`src/rtl/seq_detector_param_if.sv`:
```
// Serial bit path bundle for the pattern detector: stream inputs,
// pattern/counter controls and the match outputs.
interface seq_detector_param_if #(
  parameter int PAT_LEN = 4,
  parameter int CNT_W   = 8
) ();

  logic               w;
  logic               w_valid;
  logic               overlap_en;
  logic [PAT_LEN-1:0] pat_in;
  logic               pat_load;
  logic               cnt_clr;
  logic               z;
  logic               z_reg;
  logic [CNT_W-1:0]   match_cnt;
  logic [PAT_LEN-1:0] pat_q;

  modport master (
    output w, w_valid, overlap_en, pat_in, pat_load, cnt_clr,
    input  z, z_reg, match_cnt, pat_q
  );

  modport slave (
    input  w, w_valid, overlap_en, pat_in, pat_load, cnt_clr,
    output z, z_reg, match_cnt, pat_q
  );

endinterface

```
`src/rtl/seq_detector_param.sv`:
```
// Parametrised serial pattern detector with runtime-loadable pattern,
// overlap/non-overlap matching, Mealy and registered match outputs and a
// saturating match counter.
//
// state    | meaning
// ---------+----------------------------------------------------------
// ST_EMPTY | no history bits collected (fill == 0)
// ST_PART  | some history collected, not yet enough to compare
// ST_FULL  | PAT_LEN-1 history bits held; next accepted bit can match
module seq_detector_param #(
  parameter int                 PAT_LEN  = 4,
  parameter logic [PAT_LEN-1:0] PAT_INIT = 4'b1101,
  parameter int                 CNT_W    = 8
) (
  input  logic                 clk,
  input  logic                 resetn,
  seq_detector_param_if.slave  bus
);

  localparam int HW = PAT_LEN - 1;
  localparam int FW = $clog2(PAT_LEN);
  localparam logic [FW-1:0] FILL_MAX = FW'(PAT_LEN - 1);

  typedef enum logic [1:0] {
    ST_EMPTY = 2'd0,
    ST_PART  = 2'd1,
    ST_FULL  = 2'd2
  } state_t;

  state_t             state_q, state_d;
  logic [HW-1:0]      hist_q, hist_d;
  logic [FW-1:0]      fill_q, fill_d;
  logic [PAT_LEN-1:0] pat_r;
  logic [CNT_W-1:0]   cnt_q;
  logic               z_reg_q;
  logic               accepted;
  logic               z_c;
  logic [PAT_LEN-1:0] window;

  // Match decode: the candidate word is the held history plus the incoming bit.
  always_comb begin
    accepted = bus.w_valid & ~bus.pat_load;
    window   = {hist_q, bus.w};
    z_c      = accepted & (state_q == ST_FULL) & (window == pat_r);
  end

  // Next history/fill/state; a load or a consumed match restarts collection.
  always_comb begin
    hist_d  = hist_q;
    fill_d  = fill_q;
    state_d = state_q;
    if (bus.pat_load) begin
      hist_d = '0;
      fill_d = '0;
    end else if (accepted) begin
      if (z_c && !bus.overlap_en) begin
        hist_d = '0;
        fill_d = '0;
      end else begin
        hist_d = window[HW-1:0];
        fill_d = (fill_q == FILL_MAX) ? FILL_MAX : fill_q + 1'b1;
      end
    end
    if (fill_d == '0) begin
      state_d = ST_EMPTY;
    end else if (fill_d == FILL_MAX) begin
      state_d = ST_FULL;
    end else begin
      state_d = ST_PART;
    end
  end

  // State, history and fill registers.
  always_ff @(posedge clk or negedge resetn) begin
    if (!resetn) begin
      state_q <= ST_EMPTY;
      hist_q  <= '0;
      fill_q  <= '0;
    end else begin
      state_q <= state_d;
      hist_q  <= hist_d;
      fill_q  <= fill_d;
    end
  end

  // Pattern register, reloaded on pat_load.
  always_ff @(posedge clk or negedge resetn) begin
    if (!resetn) begin
      pat_r <= PAT_INIT;
    end else if (bus.pat_load) begin
      pat_r <= bus.pat_in;
    end
  end

  // Registered match: the Mealy output delayed by one clock.
  always_ff @(posedge clk or negedge resetn) begin
    if (!resetn) begin
      z_reg_q <= 1'b0;
    end else begin
      z_reg_q <= z_c;
    end
  end

  // Saturating match counter; clear takes priority over a coincident match.
  always_ff @(posedge clk or negedge resetn) begin
    if (!resetn) begin
      cnt_q <= '0;
    end else if (bus.cnt_clr) begin
      cnt_q <= '0;
    end else if (z_c && (cnt_q != {CNT_W{1'b1}})) begin
      cnt_q <= cnt_q + 1'b1;
    end
  end

  assign bus.z         = z_c;
  assign bus.z_reg     = z_reg_q;
  assign bus.match_cnt = cnt_q;
  assign bus.pat_q     = pat_r;

endmodule

```
`src/flat_wrapper.sv`:
```
// flat-port wrapper written by rule: the top's interface ports become plain ports
module seq_detector_param_flat 
#(
  parameter int                 PAT_LEN  = 4,
  parameter logic [PAT_LEN-1:0] PAT_INIT = 4'b1101,
  parameter int                 CNT_W    = 8
)
  (clk, resetn, bus_w, bus_w_valid, bus_overlap_en, bus_pat_in, bus_pat_load, bus_cnt_clr, bus_z, bus_z_reg, bus_match_cnt, bus_pat_q);
  seq_detector_param_if #(.PAT_LEN(PAT_LEN), .CNT_W(CNT_W)) bus_i ();
  input  logic clk;
  input  logic resetn;
  input wire logic [$bits(bus_i.w)-1:0] bus_w;
  input wire logic [$bits(bus_i.w_valid)-1:0] bus_w_valid;
  input wire logic [$bits(bus_i.overlap_en)-1:0] bus_overlap_en;
  input wire logic [$bits(bus_i.pat_in)-1:0] bus_pat_in;
  input wire logic [$bits(bus_i.pat_load)-1:0] bus_pat_load;
  input wire logic [$bits(bus_i.cnt_clr)-1:0] bus_cnt_clr;
  output wire logic [$bits(bus_i.z)-1:0] bus_z;
  output wire logic [$bits(bus_i.z_reg)-1:0] bus_z_reg;
  output wire logic [$bits(bus_i.match_cnt)-1:0] bus_match_cnt;
  output wire logic [$bits(bus_i.pat_q)-1:0] bus_pat_q;
  assign bus_i.w = bus_w;
  assign bus_i.w_valid = bus_w_valid;
  assign bus_i.overlap_en = bus_overlap_en;
  assign bus_i.pat_in = bus_pat_in;
  assign bus_i.pat_load = bus_pat_load;
  assign bus_i.cnt_clr = bus_cnt_clr;
  assign bus_z = bus_i.z;
  assign bus_z_reg = bus_i.z_reg;
  assign bus_match_cnt = bus_i.match_cnt;
  assign bus_pat_q = bus_i.pat_q;
  seq_detector_param #(.PAT_LEN(PAT_LEN), .PAT_INIT(PAT_INIT), .CNT_W(CNT_W)) u_core (.clk(clk), .resetn(resetn), .bus(bus_i));
endmodule
```
`config.mk`:
```
export PLATFORM = asap7
export DESIGN_NAME = seq_detector_param_flat
export DESIGN_NICKNAME = d
export VERILOG_FILES = /design/src/rtl/seq_detector_param_if.sv /design/src/rtl/seq_detector_param.sv /design/src/flat_wrapper.sv
export SDC_FILE = /design/constraint.sdc
export NUM_CORES = 1
export LEC_CHECK = 0
export BUFFER_PORTS_ARGS = -buffer_cell BUFx2_ASAP7_75t_R
export CORE_AREA = 1.5 1.5 7.3 7.5
export CORNER = BC
export CTS_BUF_LIST = BUFx2_ASAP7_75t_R
export DETAILED_ROUTE_END_ITERATION = 12
export DIE_AREA = 0 0 8.8 9
export GPL_TIMING_DRIVEN = 1
export HOLD_SLACK_MARGIN = 8.0
export PLACE_DENSITY = 0.79
export SYNTH_ARGS = -nofsm -noshare
export SYNTH_HDL_FRONTEND = slang
export SYNTH_SLANG_ARGS = --single-unit
```
`constraint.sdc`:
```
# times in ps, capacitances in fF
create_clock -name clk -period 270 [get_ports clk]
set_clock_uncertainty 10 [all_clocks]
set_input_delay 0 -clock clk [delete_from_list [all_inputs] [get_ports clk]]
set_output_delay 0 -clock clk [all_outputs]
set_load 1 [all_outputs]
```
# Word-level counts from Yosys, hierarchy flattened
# Index checks and enable logic that the tools add are counted.
# totals
regBits	20
latch_bits	0
mem_bits_rw	0
mem_bits_ro	0
inputBits	11
out_inout_bits	14
elab_cells	34
memories	0
# classes
n_addsub	2
n_mul	0
n_div	0
magnitude_cmp	0
eq_ne	5
shift	0
n_mux	11
bitwise_logic	4
n_reduce_logical	6
# op_table
cell	n
two-way mux 8 bit	2
two-way mux 2 bit	6
two-way mux 3 bit	3
adder 8 x 1 -> 8 bit, second input constant	1
inequality test 8 bit, second input constant	1
equality test 2 bit, second input constant	3
equality test 4 bit	1
nonzero test 2 bit	2
bitwise AND 1 bit	3
adder 2 x 1 -> 2 bit, second input constant	1
logical AND 1 bit	2
zero test 2 bit	1
zero test 1 bit	1
inverter 1 bit	1

# Longest topological paths before layout
# Gate-level depths: netlist of run 1.
# depth
word_depth	11
mapped_depth	6
ltp_nobuf	5

# Worst setup path before layout of run 1
# OpenSTA, ideal clock, no wires.
# synth_timing
path_type	reg2reg
startpoint	register u_core.hist_q[1]
endpoint	register u_core.cnt_q[5], in the netlist u_core.bus.match_cnt[5]
setup_time_ps	15.5
arrival_ps	173.7
required_ps	244.5
path_slack_ps	70.8
stages_incl_launch_ff	6
n_path_buf	0
period_less_slack_ps	199.2
path_cell_list	DFFASRHQNx1 -> INVx1 -> AO22x1 -> OR5x1 -> OR4x1 -> AOI221x1
# synth_via
elab_chain_len	4
# synth_lines
item	line	text
from (decl)	seq_detector_param.sv:31	logic [HW-1:0] hist_q, hist_d;
from (signal assigned)	seq_detector_param.sv:81	hist_q <= hist_d;
equality test 4 bit	seq_detector_param.sv:44	z_c = accepted & (state_q == ST_FULL) & (window == pat_r);
bitwise AND 1 bit	seq_detector_param.sv:44	
logical AND 1 bit	seq_detector_param.sv:110	end else if (z_c && (cnt_q != {CNT_W{1'b1}})) begin
nonzero test 2 bit (no line)	--	
to (signal assigned)	seq_detector_param.sv:111	cnt_q <= cnt_q + 1'b1;
to (decl)	seq_detector_param.sv:34	logic [CNT_W-1:0] cnt_q;
# No other way between the ends.
# A chain may end at the register's enable or synchronous reset.

# Final worst setup path of run 1
# layout_timing
startpoint	register u_core.hist_q[1]
endpoint	output bus_z
# layout_via
elab_chain_len	2
# layout_lines
item	line	text
equality test 4 bit	seq_detector_param.sv:44	
bitwise AND 1 bit	seq_detector_param.sv:44	
to (decl)	flat_wrapper.sv:18	output wire logic [$bits(bus_i.z)-1:0] bus_z;
# No other way between the ends.

==> flow_metrics.py, run 1 <==
metrics = {
    "status": {
        "run_status": "complete, no violations",
    },
    "logic_synthesis": {
        "netlist-cell-type-count": 32,
        "yosys_register_bits": 20,
        "avgSynthCellArea_um2": 0.144,
        "yosysSeqAreaShare_pct": 42.4,
        "synth.yosys.warnings": 1,
        "netlist_area_um2": 17.9,
        "synthesis.instances": 124,
        "postSynth.topFlopCell": "DFFASRHQNx1",
        "synth_async_sr_flop_share_pct": 100,
    },
    "worst_setup_path": {
        "worst_path_largest_cell_delay_ps": 55,
        "required_time_at_the_worst_slack_endpoint_ps": 260,
        "crit_arrival_ps": 211,
        "timing.critical_path.from_type": "flop",
        "crit_path_end_kind": "primary output",
        "crit_slowest_cell": "DFFASRHQNx1",
        "reg2reg_setup_slack_ps": 56,
        "path_cells": "INVx1 -> AOI22x1 -> AND5x2 -> AND2x2 -> BUFx2",
        "critical-path-top-delay-family": "simple AND/OR/NAND/NOR gates",
        "crit_type": "reg2out",
        "path_max_fanout": 8,
        "critical_path_buf_inv_count": 2,
    },
    "power_and_ir_drop": {
        "comb_power_share_pct": 27.4,
        "total_leakage_power_nw": 11.4,
        "vdd.ir_drop.worst_uv": 5620,
        "power_report.internal_total_uw": 117,
        "part_of_the_total_power_dissipated_in_sequential_elements_pct": 43.3,
        "power.switching_fraction_pct": 36.7,
        "switching_power_summed_over_all_nets_uw": 68.0,
        "p_per_area_mw_per_mm2": 7540,
        "clock_power_share_pct": 29.3,
    },
    "timing": {
        "holdWs_ps": 11.9,
        "grt_setup_unrepaired": "no",
        "tightest_slew_ps": 71.7,
        "hold_viol": 0,
        "finalSetupViolations": 0,
        "slew_headroom_pct": 77.6,
        "period_needed_ps": 221,
        "period_share_pct": 81.8,
        "timing.setup.tns_ps": 0,
        "total_count_of_max_transition_violations_in_the_final_report": 0,
        "timing.fmax_mhz": 4530,
    },
    "clock_tree": {
        "clk_transition_reported_paths_ps": 27,
        "clock_buffer_count_from_cts": 3,
        "clockBufferDepth": 2,
        "h_tree_lvls": 1,
        "worst_skew_pair.late_latency_ps": 35,
        "cts.root.buffer_cell": "BUFx2",
        "setup_buffers_after_cts": 0,
        "tritoncts": "built",
        "cts.sinks": 20,
    },
    "worst_hold_path": {
        "min-delay-path-class": "in2reg",
    },
    "layout": {
        "layout.nets": 219,
        "layout-area-overhead-vs-synth_pct": 37.5,
        "largest_register_ffs": 8,
        "final_util_pct": 74.9,
        "antenna_cells_inserted": 0,
        "postLayoutCellArea_um2": 24.6,
        "drive_gt1_share_pct": 45.9,
        "final_std_cells_w_o_fill": 249,
    },
    "grt": {
        "first_global_vias": 1492,
        "combined_global_route_utilization_of_all_metal_layers_pct": 6.63,
        "grt_first_pass_wirelength_um": 673,
        "grt_max_degree": 21,
        "gr-total-overflow": 0,
    },
    "route": {
        "detail_route.wirelength.m2_um": 136,
        "drt_first_pass_iters": 2,
        "initialDrtViolationCount": 12,
        "wl_per_cell_um": 1.63,
        "detail_route.vias_per_cell": 6.04,
        "vias": 1504,
        "detailed_routed_wire_length_on_m3_um": 214,
        "m4RoutedLength_um": 41,
        "post_detailed_routing_wire_length_um": 407,
        "detailed_route_drc_error_count": 0,
        "postRouteAntennaNets": 0,
    },
    "placement": {
        "gp_congestion": 0.495,
        "post-dp-hpwl_um": 280,
        "place.port_buffers": 24,
        "placed_cell_area_um2": 21.5,
        "dpl.cell_count": 207,
    },
    "floorplanning": {
        "die-height_um": 9,
        "core_um2": 32.8,
        "die-width_um": 8.80,
        "rows": 21,
        "die_area_um2": 79.2,
        "initial_core_util_pct": 54.5,
        "io-pin-count": 25,
    },
    "job": {
        "max-cap-violations": 0,
    },
}
-- power groups by stage --
stage	clock (mW)	combinational (mW)	sequential, mW
detailed placement	0	0.0373	0.0824
global placement	0	0.0367	0.0822
global route	0.0579	0.0528	0.0805
finish	0.0542	0.0507	0.0802
CTS	0.0544	0.0496	0.0801
floorplan	0	0.0264	0.0817
-- final timing paths --
path,from,to,cells past startpoint
max in group asynchronous,resetn,u_core.bus.pat_q[3],6
worst max-delay path,u_core.hist_q[1],bus_z,5
worst min register to register,u_core.bus.match_cnt[5],u_core.bus.match_cnt[5],1
worst max register to register,u_core.hist_q[1],u_core.bus.match_cnt[5],5
min in group asynchronous,resetn,u_core.bus.match_cnt[5],6
worst min-delay path,bus_pat_in[0],u_core.bus.pat_q[0],6
-- synthesized netlist by cell type, types with 3 or more instances --
master       number  share of area (%)
AND3x1            7                3.4
DFFASRHQNx1      20                 42
AO32x1            4                2.6
AND2x2            8                3.9
NOR2x1            5                2.4
OR3x1             6                2.9
OA211x2           3                2.0
AO21x1            5                2.4
INVx1            18                4.4
AO31x2            4                5.2
OR2x2             3                1.5
AO22x1            3                2.2
NAND2x1          10                4.9
-- cell type report --
| type | instances | area (um2) |
|---|---|---|
| clock buffers | 3 | 0.219 |
| clock inverters | 1 | 0.0729 |
| fillers | 171 | 8.21 |
| inverters | 22 | 1.06 |
| multi-input cells | 79 | 9.00 |
| flip-flops and latches | 20 | 7.58 |
| well taps | 42 | 1.22 |
| tie cells | 20 | 0.875 |
| repair buffers | 62 | 4.52 |
-- cells in the final DEF (no fill, tap or decap), drive strengths merged, types with 4 or more instances in the layout --
cell,n
AND2,8
AND3,7
AO21,5
AO31,4
AO32,4
BUF,65
DFFASRHQN,20
INV,23
NAND2,10
NOR2,5
OR3,6
TIEHI,20
-- per-layer routing --
layer / share of wire, % / global-route usage (%) / vias to the layer above
M1: - / - / 580
M2: 33 / 13.3 / 813
M3: 53 / 14.6 / 94
M4: 10 / 1.91 / 15
M5: 3.7 / 2.24 / 2
M6: 0 / 0 / 0
M7: 0 / 0 / -
-- logic make-up (layout without fill, tap and decap cells) --
group                     Yosys count  count (layout)  synth area share [%]
other                               1              20                 0.245
DFF                                20              20                  42.4
AOI/OAI and AO/OA                  30              30                  23.5
xor gates and xnor gates            2               2                  1.80
and+or+nand+nor                    47              47                  25.1
buffers and inverters              24              88                  6.94
-- per-stage QoR --
step	setup WS, ps	total power, mW
floorplan	70.8	0.108
global placement	65.8	0.119
detailed placement	62.2	0.120
CTS	50.1	0.184
global route	42.4	0.191
finish	49.0	0.185
-- repair_timing --
item                                   4_1_cts  5_1_grt
setup endpoints to repair                    0        0
gates resized for setup                      0        0
endpoints found under the hold margin       39        0
hold buffers                                38        0
-- worst reg2reg max path, delay by kind of cell, from the launching register on --
family	cells	stage delay, ps
and+or+nand+nor	2	79
DFF	1	55
AOI/OAI and AO/OA	2	36
buffers and inverters	1	21
Power figures use the tool's default switching activity.
==> inputs of run 2 (changes only) <==
==> constraint.sdc (replaced) <==
# times in ps, capacitances in fF
create_clock -name clk -period 205 [get_ports clk]
set_clock_uncertainty 10 [all_clocks]
set_input_delay 0 -clock clk [delete_from_list [all_inputs] [get_ports clk]]
set_output_delay 0 -clock clk [all_outputs]
set_load 1 [all_outputs]
==> run 2 against run 1 <==
Net effect: critical path depth is the same; total power rose by 31%; count of clock-buffer cells in the layout stayed put; hold slack got worse by 0.26 ps; final area increased by 4.0%; combinational power is 50% higher.
==> flow_metrics.py, run 2 (synthesized netlist as in run 1, its figures left out) <==
metrics = {
    "grt": {
        "combined_global_route_utilization_of_all_metal_layers_pct": 6.88,
        "gr-total-overflow": 0,
        "first_global_vias": 1529,
        "grt_max_degree": 21,
        "grt_first_pass_wirelength_um": 701,
    },
    "route": {
        "postRouteAntennaNets": 0,
        "vias": 1590,
        "detailed_route_drc_error_count": 0,
        "initialDrtViolationCount": 21,
        "detail_route.vias_per_cell": 6.14,
        "drt_first_pass_iters": 2,
        "post_detailed_routing_wire_length_um": 430,
        "wl_per_cell_um": 1.66,
    },
    "power_and_ir_drop": {
        "p_per_area_mw_per_mm2": 9490,
        "comb_power_share_pct": 31.4,
        "power.switching_fraction_pct": 35.1,
        "total_leakage_power_nw": 12.6,
        "post-layout-total-power_uw": 242,
        "vdd.ir_drop.worst_uv": 6610,
        "switching_power_summed_over_all_nets_uw": 85.0,
        "clock_power_share_pct": 25.9,
        "part_of_the_total_power_dissipated_in_sequential_elements_pct": 42.7,
        "power_report.internal_total_uw": 157,
    },
    "layout": {
        "antenna_cells_inserted": 0,
        "layout.cells.most_common": "BUFx2",
        "largest_register_ffs": 8,
        "postLayoutCellArea_um2": 25.5,
        "drive_gt1_share_pct": 48.8,
        "layout.nets": 230,
        "layout-area-overhead-vs-synth_pct": 42.9,
        "most-common-layout-cells": "64 x BUFx2, 20 x DFFASRHQNx1, 20 x TIEHIx1, 17 x INVx1, 11 x BUFx3",
    },
    "job": {
        "max-cap-violations": 0,
    },
    "floorplanning": {
        "core_um2": 32.8,
        "rows": 21,
        "die-width_um": 8.80,
        "die-height_um": 9,
        "initial_core_util_pct": 54.5,
        "die_area_um2": 79.2,
        "io-pin-count": 25,
    },
    "worst_setup_path": {
        "timing.critical_path.from_type": "flop",
        "crit_slowest_cell": "DFFASRHQNx1",
        "critical_path_buf_inv_count": 1,
        "critical-path-top-delay-family": "simple AND/OR/NAND/NOR gates",
        "crit_arrival_ps": 212,
        "worst_path_largest_cell_delay_ps": 53,
        "required_time_at_the_worst_slack_endpoint_ps": 215,
        "path_cells": "INVx3 -> AO22x1 -> OR5x1 -> OR4x1 -> AOI221x1",
        "path_max_fanout": 5,
        "crit_path_end_kind": "flop",
        "crit_type": "reg2reg",
    },
    "timing": {
        "slew_headroom_pct": 78.7,
        "period_needed_ps": 202,
        "period_share_pct": 98.4,
        "timing.setup.tns_ps": 0,
        "finalSetupViolations": 0,
        "tightest_slew_ps": 68.1,
        "total_count_of_max_transition_violations_in_the_final_report": 0,
        "timing.fmax_mhz": 4960,
        "final.setup.worst_slack_ps": 3.33,
        "grt_setup_unrepaired": "no",
        "hold_viol": 0,
    },
    "clock_tree": {
        "cts.root.buffer_cell": "BUFx2",
        "clockBufferDepth": 2,
        "worst_skew_pair.late_latency_ps": 33,
        "h_tree_lvls": 1,
        "clk_transition_reported_paths_ps": 23,
        "cts.sinks": 20,
        "tritoncts": "built",
        "clock_buffer_count_from_cts": 3,
    },
    "worst_hold_path": {
        "min-delay-path-class": "in2reg",
    },
    "status": {
        "run_status": "complete, no violations",
    },
    "placement": {
        "placed_cell_area_um2": 22.0,
        "place_ws_ps": 4.48,
        "place.port_buffers": 24,
        "gp_congestion": 0.498,
        "post-dp-hpwl_um": 301,
    },
}
==> run 2: changes by cell type in the layout (fill, tap and decap cells not counted) <==
cell and delta:
INVx3 -1, BUFx6f +1, BUFx2 -1, INVx2 +1, INVx1 -1, BUFx3 +11
==> run 2: worst paths after layout <==
| path | start | endpoint | slack [ps] | cells after the start |
|---|---|---|---|---|
| worst max register to register | u_core.bus.pat_q[2] | u_core.bus.match_cnt[5] | 3 | 5 |
| worst max-delay path | u_core.bus.pat_q[2] | u_core.bus.match_cnt[5] | 3 | 5 |
| worst min register to register | u_core.bus.match_cnt[5] | u_core.bus.match_cnt[5] | 40 | 1 |
| max in group asynchronous | resetn | u_core.bus.pat_q[2] | 127 | 6 |
| min in group asynchronous | resetn | u_core.bus.match_cnt[3] | 21 | 6 |
| worst min-delay path | bus_cnt_clr | u_core.bus.match_cnt[0] | 12 | 6 |
==> run 2: power groups by stage <==
stage,clock network (mW),registers [mW],logic [mW]
2_1_floorplan,0,0.108,0.0348
3_3_place_gp,0,0.107,0.0536
3_5_place_dp,0,0.107,0.0544
4_1_cts,0.0630,0.103,0.0743
5_1_grt,0.0676,0.104,0.0793
6_report,0.0628,0.103,0.0762
==> run 2: metrics by stage <==
| step | util, % | std cells | hold WS (ps) |
|---|---|---|---|
| 3_5_place_dp | 67.2 | 213 | 0.657 |
| 3_3_place_gp | 67.2 | 213 | 0.469 |
| 5_1_grt | 77.9 | 259 | 10.8 |
| 4_1_cts | 77.2 | 257 | 10.0 |
| 6_report | 77.9 | 259 | 11.6 |
| 2_1_floorplan | - | 143 | -35.8 |
==> run 2: what timing repair did <==
action	4_1_cts	5_1_grt
setup buffers	4	2
endpoints found under the setup margin	1	4
hold buffers	37	0
hold endpoints to repair	39	0
pin swaps	1	2
gates resized for setup	0	1
==> run 2: layout make-up <==
type / instances / area, um2
clock buffer: 3 / 0.219
inverter: 22 / 1.08
tie: 20 / 0.875
multi-input combinational: 79 / 9.00
tap: 42 / 1.22
fill: 161 / 7.23
sequential: 20 / 7.58
timing repair buffer: 73 / 5.55
==> run 2: metal layers <==
layer	track usage (%)	wire (um)	vias to the layer above	part of all wire [%]
M3	15.5	224	98	52
M5	2.02	11	0	2.6
M6	0	0	0	0
M2	13.9	156	878	36
M4	1.86	37	13	8.6
M7	0	0	-	0
M1	-	-	601	-
==> run 2: worst reg2reg max path: cells and delay by family, from the launching register on <==
kind            cells  stage delay [ps]
simple gates        2               79
compound gates      2               34
flops               1               53
buf+inv             1               12
==> inputs of run 3 (changes only) <==
--- a/config.mk
+++ b/config.mk
@@ -14,6 +14,7 @@
 export GPL_TIMING_DRIVEN = 1
 export HOLD_SLACK_MARGIN = 8.0
 export PLACE_DENSITY = 0.79
+export RECOVER_POWER = 50
 export SYNTH_ARGS = -nofsm -noshare
 export SYNTH_HDL_FRONTEND = slang
 export SYNTH_SLANG_ARGS = --single-unit
==> run 3 against run 2 <==
Net effect: hold slack about the same; sequential share of layout area about the same; register-to-register slack about the same.
==> flow_metrics.py, run 3 (synthesized netlist as in run 1, its figures left out) <==
metrics = {
    "status": {
        "run_status": "complete, no violations",
    },
    "worst_setup_path": {
        "crit_type": "reg2reg",
        "crit_path_end_kind": "flop",
        "crit_arrival_ps": 212,
        "required_time_at_the_worst_slack_endpoint_ps": 215,
        "path_max_fanout": 5,
        "timing.critical_path.from_type": "flop",
    },
    "route": {
        "vias": 1590,
        "initialDrtViolationCount": 21,
        "detailed_route_drc_error_count": 0,
        "wl_per_cell_um": 1.66,
        "detail_route.vias_per_cell": 6.14,
        "postRouteAntennaNets": 0,
        "drt_first_pass_iters": 2,
        "post_detailed_routing_wire_length_um": 430,
    },
    "timing": {
        "holdWs_ps": 11.6,
        "timing.setup.tns_ps": 0,
        "period_needed_ps": 202,
        "timing.fmax_mhz": 4960,
        "period_share_pct": 98.4,
        "tightest_slew_ps": 68.1,
        "finalSetupViolations": 0,
        "slew_headroom_pct": 78.7,
        "grt_setup_unrepaired": "no",
        "final.setup.worst_slack_ps": 3.33,
        "hold_viol": 0,
        "total_count_of_max_transition_violations_in_the_final_report": 0,
    },
    "placement": {
        "post-dp-hpwl_um": 301,
        "dpl.cell_count": 213,
        "gp_congestion": 0.498,
        "place_ws_ps": 4.48,
        "place.port_buffers": 24,
    },
    "power_and_ir_drop": {
        "total_leakage_power_nw": 12.5,
        "post-layout-total-power_uw": 242,
        "p_per_area_mw_per_mm2": 9490,
        "vdd.ir_drop.worst_uv": 6610,
    },
    "clock_tree": {
        "tritoncts": "built",
        "clockBufferDepth": 2,
        "clk_transition_reported_paths_ps": 23,
        "worst_skew_pair.late_latency_ps": 33,
        "h_tree_lvls": 1,
        "cts.sinks": 20,
        "cts.root.buffer_cell": "BUFx2",
        "clock_buffer_count_from_cts": 3,
    },
    "grt": {
        "grt_max_degree": 21,
        "combined_global_route_utilization_of_all_metal_layers_pct": 6.88,
        "gr-total-overflow": 0,
        "grt_first_pass_wirelength_um": 701,
        "first_global_vias": 1529,
    },
    "layout": {
        "final_std_cells_w_o_fill": 259,
        "layout.cells.most_common": "BUFx2",
        "fillerInstances": 162,
        "largest_register_ffs": 8,
        "drive_gt1_share_pct": 48.4,
        "layout-area-overhead-vs-synth_pct": 42.9,
        "layout.nets": 230,
        "antenna_cells_inserted": 0,
        "most-common-layout-cells": "64 x BUFx2, 20 x DFFASRHQNx1, 20 x TIEHIx1, 18 x INVx1, 11 x BUFx3",
    },
    "floorplanning": {
        "io-pin-count": 25,
        "die_area_um2": 79.2,
        "initial_core_util_pct": 54.5,
        "core_um2": 32.8,
        "rows": 21,
        "die-width_um": 8.80,
        "die-height_um": 9,
    },
    "worst_hold_path": {
        "min-delay-path-class": "in2reg",
    },
    "job": {
        "max-cap-violations": 0,
    },
}
run 3: worst paths after layout:
kind                       depth (start not counted)                       to                    start  slack (ps)
max in group asynchronous                          6      u_core.bus.pat_q[2]                   resetn         127
max reg2reg                                        5  u_core.bus.match_cnt[5]      u_core.bus.pat_q[2]           3
min reg2reg                                        1  u_core.bus.match_cnt[5]  u_core.bus.match_cnt[5]          40
max                                                5  u_core.bus.match_cnt[5]      u_core.bus.pat_q[2]           3
min in group asynchronous                          6  u_core.bus.match_cnt[3]                   resetn          21
min                                                6  u_core.bus.match_cnt[0]              bus_cnt_clr          12
run 3: layout make-up:
cell class / instances / area [um2] / area share, %
Tap cell: 42 / 1.22 / 4.80
Timing Repair Buffer: 73 / 5.55 / 21.8
Clock buffer: 3 / 0.219 / 0.857
Tie cell: 20 / 0.875 / 3.43
Sequential cell: 20 / 7.58 / 29.7
Multi-Input combinational cell: 79 / 9.00 / 35.3
Inverter: 22 / 1.06 / 4.17
run 3: where the power goes:
group | total, mW | internal [mW] | switching, mW
registers | 0.103 | 0.0978 | 0.00549
clock network | 0.0628 | 0.0201 | 0.0427
logic | 0.0761 | 0.0394 | 0.0367
total | 0.242 | 0.157 | 0.0848
run 3: per-layer routing:
layer	track usage (%)	wire (um)	up-vias
M1	-	-	601
M2	13.9	156	878
M3	15.5	224	98
M4	1.86	37	13
M5	2.02	11	0
M6	0	0	0
M7	0	0	-
run 3: repair_timing:
action                                  4_1_cts  5_1_grt
gates resized for setup                       0        1
endpoints found under the setup margin        1        4
endpoints found under the hold margin        39        0
hold buffers                                 37        0
setup buffers                                 4        2
pin swaps                                     1        2
run 3: per-stage QoR:
step | cell area [um2] | util (%)
final | 25.5 | 77.9
after global routing | 25.5 | 77.9
after CTS | 25.3 | 77.2
after detailed placement | 22.0 | 67.2
after global placement | 22.0 | 67.2
after floorplan | 18.7 | -
run 3: worst max-delay path, cell delays in order, from the launching register on:
cell	delay (ps)
DFFASRHQNx1	53
INVx3	12
AO22x1	20
OR5x1	43
OR4x1	36
AOI221x1	13
